--- src/rtl/pattern_serializer.sv ---
// pattern_serializer
// Parallel-to-serial feeder for the pattern detector. Accepts WIDTH-bit words
// over a valid/ready handshake and emits one bit per advance on data_o.
// Back-to-back words stream with no idle bit in between, so patterns that
// straddle a word boundary arrive at the detector intact.
//
// Parameters
//   WIDTH     word width in bits (>= 2)
//   MSB_FIRST 1: bit WIDTH-1 goes out first; 0: bit 0 goes out first
//
// Ports
//   clk_i        single clock, rising edge
//   reset_i      synchronous active-low reset
//   word_i       parallel word to serialize
//   valid_i      word_i is valid
//   ready_o      word can be accepted this cycle (combinational from state)
//   bit_en_i     advance qualifier (tie high when feeding the detector)
//   data_o       serial bit (registered)
//   bit_valid_o  data_o carries a word bit (registered)
//   frame_o      data_o is the first bit of a word (registered)
module pattern_serializer #(
  parameter int WIDTH     = 8,
  parameter bit MSB_FIRST = 1'b1
) (
  input  logic             clk_i,
  input  logic             reset_i,
  input  logic [WIDTH-1:0] word_i,
  input  logic             valid_i,
  output logic             ready_o,
  input  logic             bit_en_i,
  output logic             data_o,
  output logic             bit_valid_o,
  output logic             frame_o
);

  localparam int             CW       = $clog2(WIDTH);
  localparam logic [CW-1:0]  CNT_LAST = CW'(WIDTH - 1);
  localparam logic [CW-1:0]  CNT_ZERO = CW'(0);
  localparam logic [CW-1:0]  CNT_ONE  = CW'(1);

  typedef enum logic [0:0] {
    ST_IDLE  = 1'b0,
    ST_SHIFT = 1'b1
  } state_t;

  state_t           state_r, state_nxt_s;
  logic [WIDTH-1:0] shreg_r, shreg_nxt_s;
  logic [CW-1:0]    cnt_r, cnt_nxt_s;
  logic             data_r, data_nxt_s;
  logic             bit_valid_r, bit_valid_nxt_s;
  logic             frame_r, frame_nxt_s;
  logic             last_bit_s;
  logic             accept_s;

  // Bit that sits at the send end of a word.
  function automatic logic send_bit(input logic [WIDTH-1:0] w);
    return MSB_FIRST ? w[WIDTH-1] : w[0];
  endfunction

  // Move the word one position toward the send end, filling with zero.
  function automatic logic [WIDTH-1:0] shift_word(input logic [WIDTH-1:0] w);
    return MSB_FIRST ? {w[WIDTH-2:0], 1'b0} : {1'b0, w[WIDTH-1:1]};
  endfunction

  // The last bit of the current word is about to retire on this edge, which
  // is the only moment a new word can be chained in without a gap.
  assign last_bit_s = (state_r == ST_SHIFT) && (cnt_r == CNT_LAST) && bit_en_i;
  assign ready_o    = (state_r == ST_IDLE) || last_bit_s;
  assign accept_s   = valid_i && ready_o;

  assign data_o      = data_r;
  assign bit_valid_o = bit_valid_r;
  assign frame_o     = frame_r;

  // State and datapath registers with synchronous active-low reset.
  always_ff @(posedge clk_i) begin
    if (!reset_i) begin
      state_r     <= ST_IDLE;
      shreg_r     <= {WIDTH{1'b0}};
      cnt_r       <= CNT_ZERO;
      data_r      <= 1'b0;
      bit_valid_r <= 1'b0;
      frame_r     <= 1'b0;
    end else begin
      state_r     <= state_nxt_s;
      shreg_r     <= shreg_nxt_s;
      cnt_r       <= cnt_nxt_s;
      data_r      <= data_nxt_s;
      bit_valid_r <= bit_valid_nxt_s;
      frame_r     <= frame_nxt_s;
    end
  end

  // Next-state selection.
  always_comb begin
    state_nxt_s = state_r;
    case (state_r)
      ST_IDLE: begin
        if (accept_s) begin
          state_nxt_s = ST_SHIFT;
        end else begin
          state_nxt_s = ST_IDLE;
        end
      end
      ST_SHIFT: begin
        if (last_bit_s && !accept_s) begin
          state_nxt_s = ST_IDLE;
        end else begin
          state_nxt_s = ST_SHIFT;
        end
      end
      default: begin
        state_nxt_s = ST_IDLE;
      end
    endcase
  end

  // Next values of the shift register, bit counter and registered outputs.
  always_comb begin
    shreg_nxt_s     = shreg_r;
    cnt_nxt_s       = cnt_r;
    data_nxt_s      = data_r;
    bit_valid_nxt_s = bit_valid_r;
    frame_nxt_s     = frame_r;
    if (accept_s) begin
      // Load from IDLE or chained after the last bit: identical behaviour.
      shreg_nxt_s     = word_i;
      cnt_nxt_s       = CNT_ZERO;
      data_nxt_s      = send_bit(word_i);
      bit_valid_nxt_s = 1'b1;
      frame_nxt_s     = 1'b1;
    end else if ((state_r == ST_IDLE) || last_bit_s) begin
      // Line rests at zero between words.
      data_nxt_s      = 1'b0;
      bit_valid_nxt_s = 1'b0;
      frame_nxt_s     = 1'b0;
    end else if (bit_en_i) begin
      shreg_nxt_s     = shift_word(shreg_r);
      cnt_nxt_s       = cnt_r + CNT_ONE;
      data_nxt_s      = send_bit(shift_word(shreg_r));
      bit_valid_nxt_s = 1'b1;
      frame_nxt_s     = 1'b0;
    end else begin
      // Stalled: the current bit stays on the line.
      shreg_nxt_s     = shreg_r;
      cnt_nxt_s       = cnt_r;
      data_nxt_s      = data_r;
      bit_valid_nxt_s = bit_valid_r;
      frame_nxt_s     = frame_r;
    end
  end

endmodule

--- config.mk ---
export PLATFORM = asap7
export DESIGN_NAME = pattern_serializer
export DESIGN_NICKNAME = d
export VERILOG_FILES = /design/src/rtl/pattern_serializer.sv
export SDC_FILE = /design/constraint.sdc
export NUM_CORES = 1
export LEC_CHECK = 0
export BUFFER_PORTS_ARGS = -buffer_cell BUFx2_ASAP7_75t_R
export CORE_MARGIN = 1.2
export CORE_UTILIZATION = 54
export CORNER = WC
export DETAILED_ROUTE_END_ITERATION = 12
export PLACE_DENSITY_LB_ADDON = 0.25
export SYNTH_ARGS = -nofsm -noshare
export SYNTH_HDL_FRONTEND = slang
export SYNTH_SLANG_ARGS = --single-unit
--- constraint.sdc ---
# times in ps, capacitances in fF
create_clock -name clk_i -period 525 [get_ports clk_i]
set_clock_uncertainty 15 [all_clocks]
set_input_delay 105 -clock clk_i [delete_from_list [all_inputs] [get_ports clk_i]]
set_output_delay 105 -clock clk_i [all_outputs]
set_load 2 [all_outputs]
# After elaboration in Yosys (flattened, before gate mapping)
# Cells that the tools add are included.
# totals
output_inout_bits	4
ff_bits	14
# classes
reduce_logical	11
n_bitwise	3
muxes	15
n_addsub	1
eq_ne	2
# ops
op	count
7-bit 2-to-1 mux	3
1-bit 2-to-1 mux	11
1-bit logical AND	4
2-bit AND reduction	2
3-bit by 1-bit adder with 3-bit output (second input constant)	1
3-bit == test (second input constant)	1
1-bit inverter	3
3-bit nonzero test	1
2-bit by 1-bit != test with 1-bit output (second input constant)	1
1-bit one-hot mux with 2 select lines	1
2-bit nonzero test	1
2-bit OR reduction	1
1-bit logical NOT	1
1-bit logical OR	1

# Longest topological paths before layout
# Gate-level depths: netlist of the first run.
# logic_depth
ltp_word	9
ltp_mapped	7
ltp_nobuf	5

# Worst setup path after synthesis of the first run
# OpenSTA, ideal clock, no wires.
# synth_path
path_type	reg-to-output
start	register cnt_r[0]
end	output port ready_o
t_required_ps	405.0
path_slack_ps	128.2
stages_incl_launch_ff	6
path_buffers	2
t_arrival_ps	276.8
cell_sequence	DFFHQNx1 > BUFx6f > OR3x2 > OA21x2 > INVx4 > BUFx12f
# synth_via
elab_chain_len	4
# synth_lines
element	line	source
start, declared	48	logic [CW-1:0] cnt_r, cnt_nxt_s;
start signal, assigned	87	cnt_r <= cnt_nxt_s;
3-bit == test	67	assign last_bit_s = (state_r == ST_SHIFT) && (cnt_r == CNT_LAST) && bit_en_i;
1-bit logical AND (2 in a row)	67	
1-bit logical OR	68	assign ready_o = (state_r == ST_IDLE) || last_bit_s;
end, declared	29	output logic ready_o,
# No other way between the ends.

# Final worst setup path of the first run
# layout_path
start	register cnt_r[1]
end	output port ready_o
# Same word-level chain as after synthesis.

==> impl_metrics.csv, run 1 <==
group,metric,value,unit
outcome,status,"finished, final reports clean",
logic_synthesis,syn_avg_cell_area,0.141,sq um
layout,nNetsFinal,106,
routing,num_vias,769,
job,max_cap_viol_count,0,
global_route,grt_overflow_total,0,
timing,finalSetupViolCount,0,
setup_path,cpPeakStageDelay,111,ps
routing,wl_per_cell,1.37,um
floorplanning,die-area,48.5,sq um
clocking,cts_setup_buffers,0,
clocking,cts_tree,"done",
global_route,grt_pass1_vias,763,
clocking,cts_resized,0,
clocking,root_buffer,"BUFx2",
setup_path,crit_type,"reg -> out",
routing,vias_per_cell,6.20,
floorplanning,num_rows,16,
timing,fmax,1990,MHz
floorplanning,die_w,6.96,um
timing,fin_crit_sh,0.958,
logic_synthesis,syn_inst,80,
logic_synthesis,synth_top_cell_area_share,0.363,
setup_path,path_cells,"OR3x2, OA21x2, INVx4, BUFx2",
logic_synthesis,synth_nets,92,
logic_synthesis,ys_top_cells_by_area,"DFFHQNx1 36%, AOI221x1 13%, OA21x2 10%",
layout,num_antenna_cells,0,
floorplanning,chipHeight,6.96,um
setup_path,startpoint_type,"register",
placed_design,place_ws,93.5,ps
routing,drc,0,
layout,multi_input_area,5.76,sq um
logic_synthesis,synth_seq_cells,14,
setup_path,worstPathMaxFanout,17,
global_route,grt_pass1_wl,296,um
setup_path,crit_slowest_cell,"DFFHQNx1",
global_route,grt_use_total,0.0462,
clocking,cts_hold_buffers,0,
logic_synthesis,yosys_warnings,1,
power,vdd_ir_drop_max,1.69,mV
timing,final-max-slew-violation-count,0,
timing,rsz0062_at_grt,"false",
timing,min_period,503,ps
placed_design,gp_congestion,0.455,
clocking,numCtsBuffers,3,
logic_synthesis,netlist_area,11.2,sq um
clocking,path_clk_slew,37,ps
floorplanning,core,19.4,sq um
timing,fin_ws,22.2,ps
routing,first_pass_iters,2,
layout,num-fill-cells,105,
logic_synthesis,ys_seq_area_frac,0.363,
layout,areaGrowthSynthToFinish,12.5,%
routing,wl,170,um
setup_path,cp_data_required_time,405,ps
clocking,cts_buffer_depth,2,
placed_design,dp_hpwl,130,um
clocking,clk_latency,60,ps
clocking,clkSinkCount,14,
layout,seq_area,4.08,sq um
setup_path,critPathCaptureType,"output port",
timing,fin_setup_tns,0,ps
hold_path,hold_path.class,"in -> reg",
routing,antenna_left,0,
placed_design,port_buffers,15,
clocking,h-tree-depth,1,
power,p_per_area,3880,nW/um^2
logic_synthesis,yosys.area.top_type,"DFFHQNx1",
setup_path,worst_ep_arrival_time,383,ps
floorplanning,ioPinCount,16,
logic_synthesis,yosysUniqueCellTypes,24,
floorplanning,initial_core_util,0.581,
layout,drive_above_1_share,0.457,
timing,finalHoldViolCount,0,
global_route,grt_max_degree,19,
timing,tightestPinTransition,124,ps
routing,drt_iter0_markers,19,
timing,max-slew-margin-rel,0.612,
power,p_leak,137,nW
## final cells by class
| type | count | share of cell area |
|---|---|---|
| inverters | 10 | 0.0381 |
| multi-input cells | 49 | 0.456 |
| well taps | 32 | 0.0738 |
| clock buffers | 3 | 0.0173 |
| flip-flops and latches | 14 | 0.323 |
| repair buffers | 16 | 0.0923 |
## cell usage after synthesis, drive strengths merged
master and n:
OR2 2, AOI221 7, BUF 7, OR3 4
INV 10, DFFHQN 14, NOR3 1, OR4 1
AOI21 1, OAI22 1, OA211 1, OA21 11
OAI21 1, AND4 8, NAND2 3, AND3 8
## state kept, by name, summed over array words and instances, names as in the netlist
register	flops
state_r	1
frame_o	1
cnt_r	3
shreg_r	7
data_o	1
bit_valid_o	1
## power breakdown
group	switching (mW)	internal (mW)
clock	0.00706	0.00460
sequential	0.000903	0.0266
combinational	0.00497	0.00475
total	0.0129	0.0359
## metrics by stage
| step | util | instances | hold slack (ps) | cell area (sq um) | power, mW |
|---|---|---|---|---|---|
| 4_1_cts | 0.653 | 124 | 76.5 | 12.6 | 0.0494 |
| 3_3_place_gp | 0.642 | 121 | 84.4 | 12.4 | 0.0382 |
| 5_1_grt | 0.653 | 124 | 74.4 | 12.6 | 0.0510 |
| 3_5_place_dp | 0.642 | 121 | 84.9 | 12.4 | 0.0383 |
| 6_report | 0.653 | 124 | 77.3 | 12.6 | 0.0490 |
| 2_1_floorplan | - | 80 | 79.6 | 11.2 | 0.0374 |
## routing by layer
layer  track usage  vias up  share of wire  routed length (um)
M4          0.0246       11          0.094                  16
M7               0        -              0                   0
M5          0.0235        0          0.059                  10
M2          0.0903      406           0.37                  63
M6               0        0              0                   0
M1               -      316              -                   -
M3          0.0887       36           0.46                  79
## final timing paths
path / from / end / slack (ps) / cells after the start
worst max-delay path: cnt_r[1]$_SDFFE_PP0P_ / ready_o / 22 / 4
worst min-delay path: reset_i / cnt_r[0]$_SDFFE_PP0P_ / 77 / 2
worst max register to register: cnt_r[0]$_SDFFE_PP0P_ / shreg_r[0]$_SDFFE_PN0P_ / 137 / 5
worst min register to register: frame_o$_SDFFE_PN0P_ / frame_o$_SDFFE_PN0P_ / 85 / 2
## logic make-up (layout without fill, tap and decap cells)
| kind of cell | count (synthesis) | count (layout) | synth area share |
|---|---|---|---|
| flip-flops | 14 | 14 | 0.363 |
| AO/OA/AOI/OAI | 22 | 22 | 0.271 |
| AND/OR/NAND/NOR | 27 | 27 | 0.241 |
| buffers and inverters | 17 | 29 | 0.125 |
## worst max-delay path: cells and delay by family, from the launching register on
family	cells	cell delay, ps
AOI/OAI and AO/OA	1	54
buffers and inverters	2	76
DFF	1	111
and+or+nand+nor	1	80
## cells in the final DEF, fill, tap and decap left out
master | Yosys | layout
AND3x1 | 8 | 8
AND4x1 | 2 | 2
AND4x2 | 6 | 6
AOI21x1 | 1 | 1
AOI221x1 | 7 | 7
BUFx2 | 1 | 19
DFFHQNx1 | 14 | 14
INVx1 | 9 | 9
INVx4 | 1 | 1
NAND2x1 | 3 | 3
NOR3x1 | 1 | 1
OA211x2 | 1 | 1
OA21x2 | 11 | 11
OAI21x1 | 1 | 1
OAI22x1 | 1 | 1
OR2x2 | 1 | 1
OR2x4 | 1 | 1
OR3x1 | 3 | 3
OR3x2 | 1 | 1
OR4x2 | 1 | 1
(Power assumes the default switching activity.)
==> run 2, diff against run 1 <==
Clock period 525 ps to 544 ps, I/O delays scaled along.
==> run 2 against run 1 <==
  * Sequential cell count is the same
  * Worst setup slack gained 2.3 ps
  * Core utilization grew 0.23 points
  * Clock power increased by 27%
  * Cell area rose by 0.35%
  * Sequential share of layout area shrank 0.11 points
  * Non-clock buffer count shrank 1
  * Power rose by 3.7%
  * Highest routed layer unchanged
  * Cell count stayed put
==> impl_metrics.csv, run 2 (synthesis gave the netlist of run 1 again) <==
group,metric,value,unit
job,max_cap_viol_count,0,
setup_path,worstRegToRegCells,5,
power,p_leak,138,nW
placed_design,port_buffers,15,
layout,final_area,12.7,sq um
placed_design,gp_congestion,0.477,
hold_path,min_path_cells,2,
timing,fin_setup_tns,0,ps
clocking,cts_setup_buffers,0,
layout,largest_reg_flops,7,
layout,largest_register,"shreg_r",
power,vdd_ir_drop_max,1.49,mV
floorplanning,die_w,6.96,um
routing,vias_per_cell,6.03,
hold_path,hold_path.class,"in -> reg",
routing,antenna_left,0,
global_route,grt_pass1_wl,292,um
layout,num-fill-cells,102,
setup_path,critPathCaptureType,"output port",
layout,drive_above_1_share,0.457,
clocking,h-tree-depth,1,
timing,fmax,1920,MHz
floorplanning,initial_core_util,0.581,
timing,finalHoldViolCount,0,
layout,layout_common_cells,"18 x BUFx2, 14 x DFFHQNx1, 11 x OA21x2",
layout,nNetsFinal,105,
floorplanning,chipHeight,6.96,um
layout,reg_top3,"shreg_r: 7 flops, cnt_r: 3 flops",
timing,final-max-slew-violation-count,0,
routing,wl_per_cell,1.39,um
clocking,cts_hold_buffers,0,
layout,final_common_cell,"BUFx2",
clocking,cts_buffer_depth,2,
layout,num_antenna_cells,0,
placed_design,placed_cell_area,12.3,sq um
floorplanning,num_rows,16,
clocking,path_clk_slew,41,ps
setup_path,startpoint_type,"register",
power,p_total,0.0508,mW
clocking,root_buffer,"BUFx2",
global_route,grt_pass1_vias,692,
placed_design,dp_hpwl,131,um
floorplanning,die-area,48.5,sq um
setup_path,crit_type,"reg -> out",
clocking,cts_resized,0,
clocking,cts_tree,"done",
placed_design,place_ws,102,ps
global_route,grt_max_degree,19,
routing,num_vias,748,
setup_path,worst_ep_arrival_time,396,ps
setup_path,cp_data_required_time,420,ps
global_route,grt_overflow_total,0,
setup_path,worstPathMaxFanout,17,
floorplanning,core,19.4,sq um
routing,first_pass_iters,3,
global_route,grt_use_total,0.0470,
outcome,status,"finished, final reports clean",
timing,fin_ws,24.4,ps
clocking,numCtsBuffers,3,
floorplanning,ioPinCount,16,
timing,min_period,520,ps
timing,max-slew-margin-rel,0.616,
layout,areaGrowthSynthToFinish,12.8,%
power,p_per_area,4000,nW/um^2
timing,tightestPinTransition,123,ps
routing,drc,0,
timing,finalSetupViolCount,0,
clocking,clkSinkCount,14,
routing,drt_iter0_markers,19,
routing,wl,172,um
clocking,clk_latency,63,ps
timing,fin_crit_sh,0.955,
timing,rsz0062_at_grt,"false",
run 2: stage by stage:
step                hold slack [ps]  cells  utilization
global route                   75.3    124        0.655
floorplan                      79.6     80            -
finish                         75.6    124        0.655
detailed placement             84.0    120        0.638
global placement               82.7    120        0.638
CTS                            76.6    124        0.655
run 2: layout make-up:
class                   count  area (sq um)  share of cell area
multi-input cells          49          5.76               0.454
repair buffers             15          1.09              0.0862
inverters                  10         0.481              0.0379
well taps                  32         0.933              0.0736
clock buffers               4         0.335              0.0264
flip-flops and latches     14          4.08               0.322
run 2: critical path: stages, from the launching register on:
cell	delay [ps]
DFFHQNx1	120
OR3x2	81
OA21x2	53
INVx4	32
BUFx2	43
run 2: path summary, 6_finish.rpt:
check                                             end             startpoint  slack, ps
worst min register to register   frame_o$_SDFFE_PN0P_   frame_o$_SDFFE_PN0P_         82
worst max register to register    data_o$_SDFFE_PN0P_  cnt_r[0]$_SDFFE_PP0P_        146
worst max-delay path                          ready_o  cnt_r[0]$_SDFFE_PP0P_         24
worst min-delay path            cnt_r[1]$_SDFFE_PP0P_                reset_i         76
run 2: power by group:
part | internal, mW | switching (mW)
registers | 0.0256 | 0.00101
logic | 0.00452 | 0.00464
clock network | 0.00701 | 0.00788
total | 0.0371 | 0.0135
run 2: routing by layer:
metal	wire length (um)	up-vias	track usage
M7	0	-	0
M6	0	0	0
M1	-	315	-
M5	10	0	0.0261
M2	66	385	0.0981
M4	14	14	0.0238
M3	81	34	0.0842
==> run 3, diff against run 2 <==
Settings changed: BUFFER_PORTS_ARGS -buffer_cell BUFx2_ASAP7_75t_R to unset, CORE_UTILIZATION 54 to 57, DONT_BUFFER_PORTS set to 1.
==> run 3 against run 2 <==
  * Clock power about the same
  * Clock-buffer cell count unchanged
  * Via count decreased by 2.3%
  * Largest power group unchanged
  * Sequential cell count unchanged
  * Core utilization decreased by 0.41 points
  * Cell area decreased by 9.1%
  * Combinational power decreased by 26%
==> impl_metrics.csv, run 3 (synthesis gave the netlist of run 1 again) <==
group,metric,value,unit
outcome,status,"finished, final reports clean",
global_route,m4_usage,0.0137,
clocking,clk_latency,62,ps
timing,whs,24.9,ps
global_route,use_m2,0.0940,
global_route,grt_pass1_vias,740,
global_route,busiest_layer,"M3",
hold_path,hold_path.class,"in -> reg",
global_route,grt_use_total,0.0483,
setup_path,cp_data_required_time,420,ps
floorplanning,num_rows,15,
timing,rsz0062_at_grt,"false",
hold_path,hold_path_end,"cnt_r[1]$_SDFFE_PP0P_",
clocking,path_clk_slew,41,ps
setup_path,r2r_end,"shreg_r[5]$_SDFFE_PN0P_",
setup_path,worst_ep_arrival_time,358,ps
layout,nNetsFinal,90,
layout,drive_above_1_share,0.351,
global_route,grt_pass1_wl,307,um
routing,num_vias,731,
global_route,globalRoutem3Util,0.0971,
setup_path,startpoint_type,"register",
timing,finalSetupViolCount,0,
routing,antenna_left,0,
layout,final_common_cell,"DFFHQNx1",
timing,min_period,481,ps
setup_path,worstRegToRegCells,5,
hold_path,min_path_cells,1,
power,p_leak,122,nW
floorplanning,core,17.7,sq um
floorplanning,chipHeight,6.84,um
timing,fin_crit_sh,0.885,
timing,finalHoldViolCount,0,
clocking,root_buffer,"BUFx2",
setup_path,crit_type,"reg -> out",
layout,reg_top3,"shreg_r: 7 flops, cnt_r: 3 flops",
setup_path,r2r_slack,141,ps
routing,wl_per_cell,1.67,um
routing,dr_wl_m4,15,um
placed_design,port_buffers,0,
timing,tightestPinTransition,127,ps
floorplanning,die_w,6.84,um
clocking,numCtsBuffers,3,
timing,fin_setup_tns,0,ps
clocking,cts_setup_buffers,0,
clocking,cts_hold_buffers,0,
routing,wl,179,um
routing,m2Wirelength,67,um
routing,vias_per_cell,6.83,
placed_design,dp_hpwl,127,um
layout,areaGrowthSynthToFinish,2.60,%
clocking,cts_buffer_depth,2,
timing,final-max-slew-violation-count,0,
layout,num_antenna_cells,0,
hold_path,hp-start,"reset_i",
clocking,clkSinkCount,14,
setup_path,r2r-start,"cnt_r[0]$_SDFFE_PP0P_",
job,max_cap_viol_count,0,
timing,max-slew-margin-rel,0.603,
routing,drt_iter0_markers,21,
power,vdd_ir_drop_max,1.25,mV
power,p_per_area,4190,nW/um^2
clocking,cts_tree,"done",
routing,m3WireLength,85,um
floorplanning,die-area,46.8,sq um
routing,first_pass_iters,2,
global_route,grt_overflow_total,0,
layout,finish.utilization,0.651,
routing,drc,0,
clocking,cts_resized,0,
global_route,grt_max_degree,19,
layout,largest_register,"shreg_r",
floorplanning,initial_core_util,0.635,
timing,fmax,2080,MHz
clocking,h-tree-depth,1,
placed_design,gp_congestion,0.494,
layout,largest_reg_flops,7,
setup_path,worstPathMaxFanout,17,
setup_path,critPathCaptureType,"output port",
layout,layout_common_cells,"14 x DFFHQNx1, 11 x OA21x2, 9 x INVx1",
floorplanning,ioPinCount,16,
==> run 3: through the flow <==
stage	instances	setup slack, ps	power [mW]	area [sq um]
3_3_place_gp	103	146	0.0344	11.2
2_1_floorplan	80	143	0.0361	11.2
4_1_cts	107	65.3	0.0484	11.5
5_1_grt	107	50.4	0.0498	11.5
6_report	107	62.5	0.0484	11.5
3_5_place_dp	103	140	0.0345	11.2
==> run 3: worst max path at each step <==
stage | slack (ps) | end | start | cells after the start
floorplan | 143 | ready_o | cnt_r[0]$_SDFFE_PP0P_ | 5
global placement | 146 | ready_o | cnt_r[0]$_SDFFE_PP0P_ | 3
detailed placement | 140 | ready_o | cnt_r[0]$_SDFFE_PP0P_ | 3
CTS | 65 | ready_o | cnt_r[0]$_SDFFE_PP0P_ | 3
global route | 50 | ready_o | cnt_r[0]$_SDFFE_PP0P_ | 3
finish | 63 | ready_o | cnt_r[0]$_SDFFE_PP0P_ | 3
==> run 3: layout make-up <==
class	instances	area (sq um)
fill	104	6.18
multi-input combinational	49	5.76
sequential	14	4.08
tap	30	0.875
inverter	10	0.481
clock buffer	4	0.335
==> run 3: critical path, stage by stage (launching register included) <==
cell	delay [ps]
DFFHQNx1	122
OR3x2	82
OA21x2	53
INVx4	35
==> run 3: where the power goes <==
group          switching, mW  internal, mW
clock                0.00784       0.00702
combinational        0.00333       0.00341
sequential           0.00104        0.0256
total                 0.0122        0.0360
==> run 3: layer usage <==
metal / up-vias / share of wire
M7: - / 0
M3: 46 / 0.47
M6: 0 / 0
M5: 0 / 0.061
M4: 10 / 0.084
M1: 285 / -
M2: 390 / 0.37
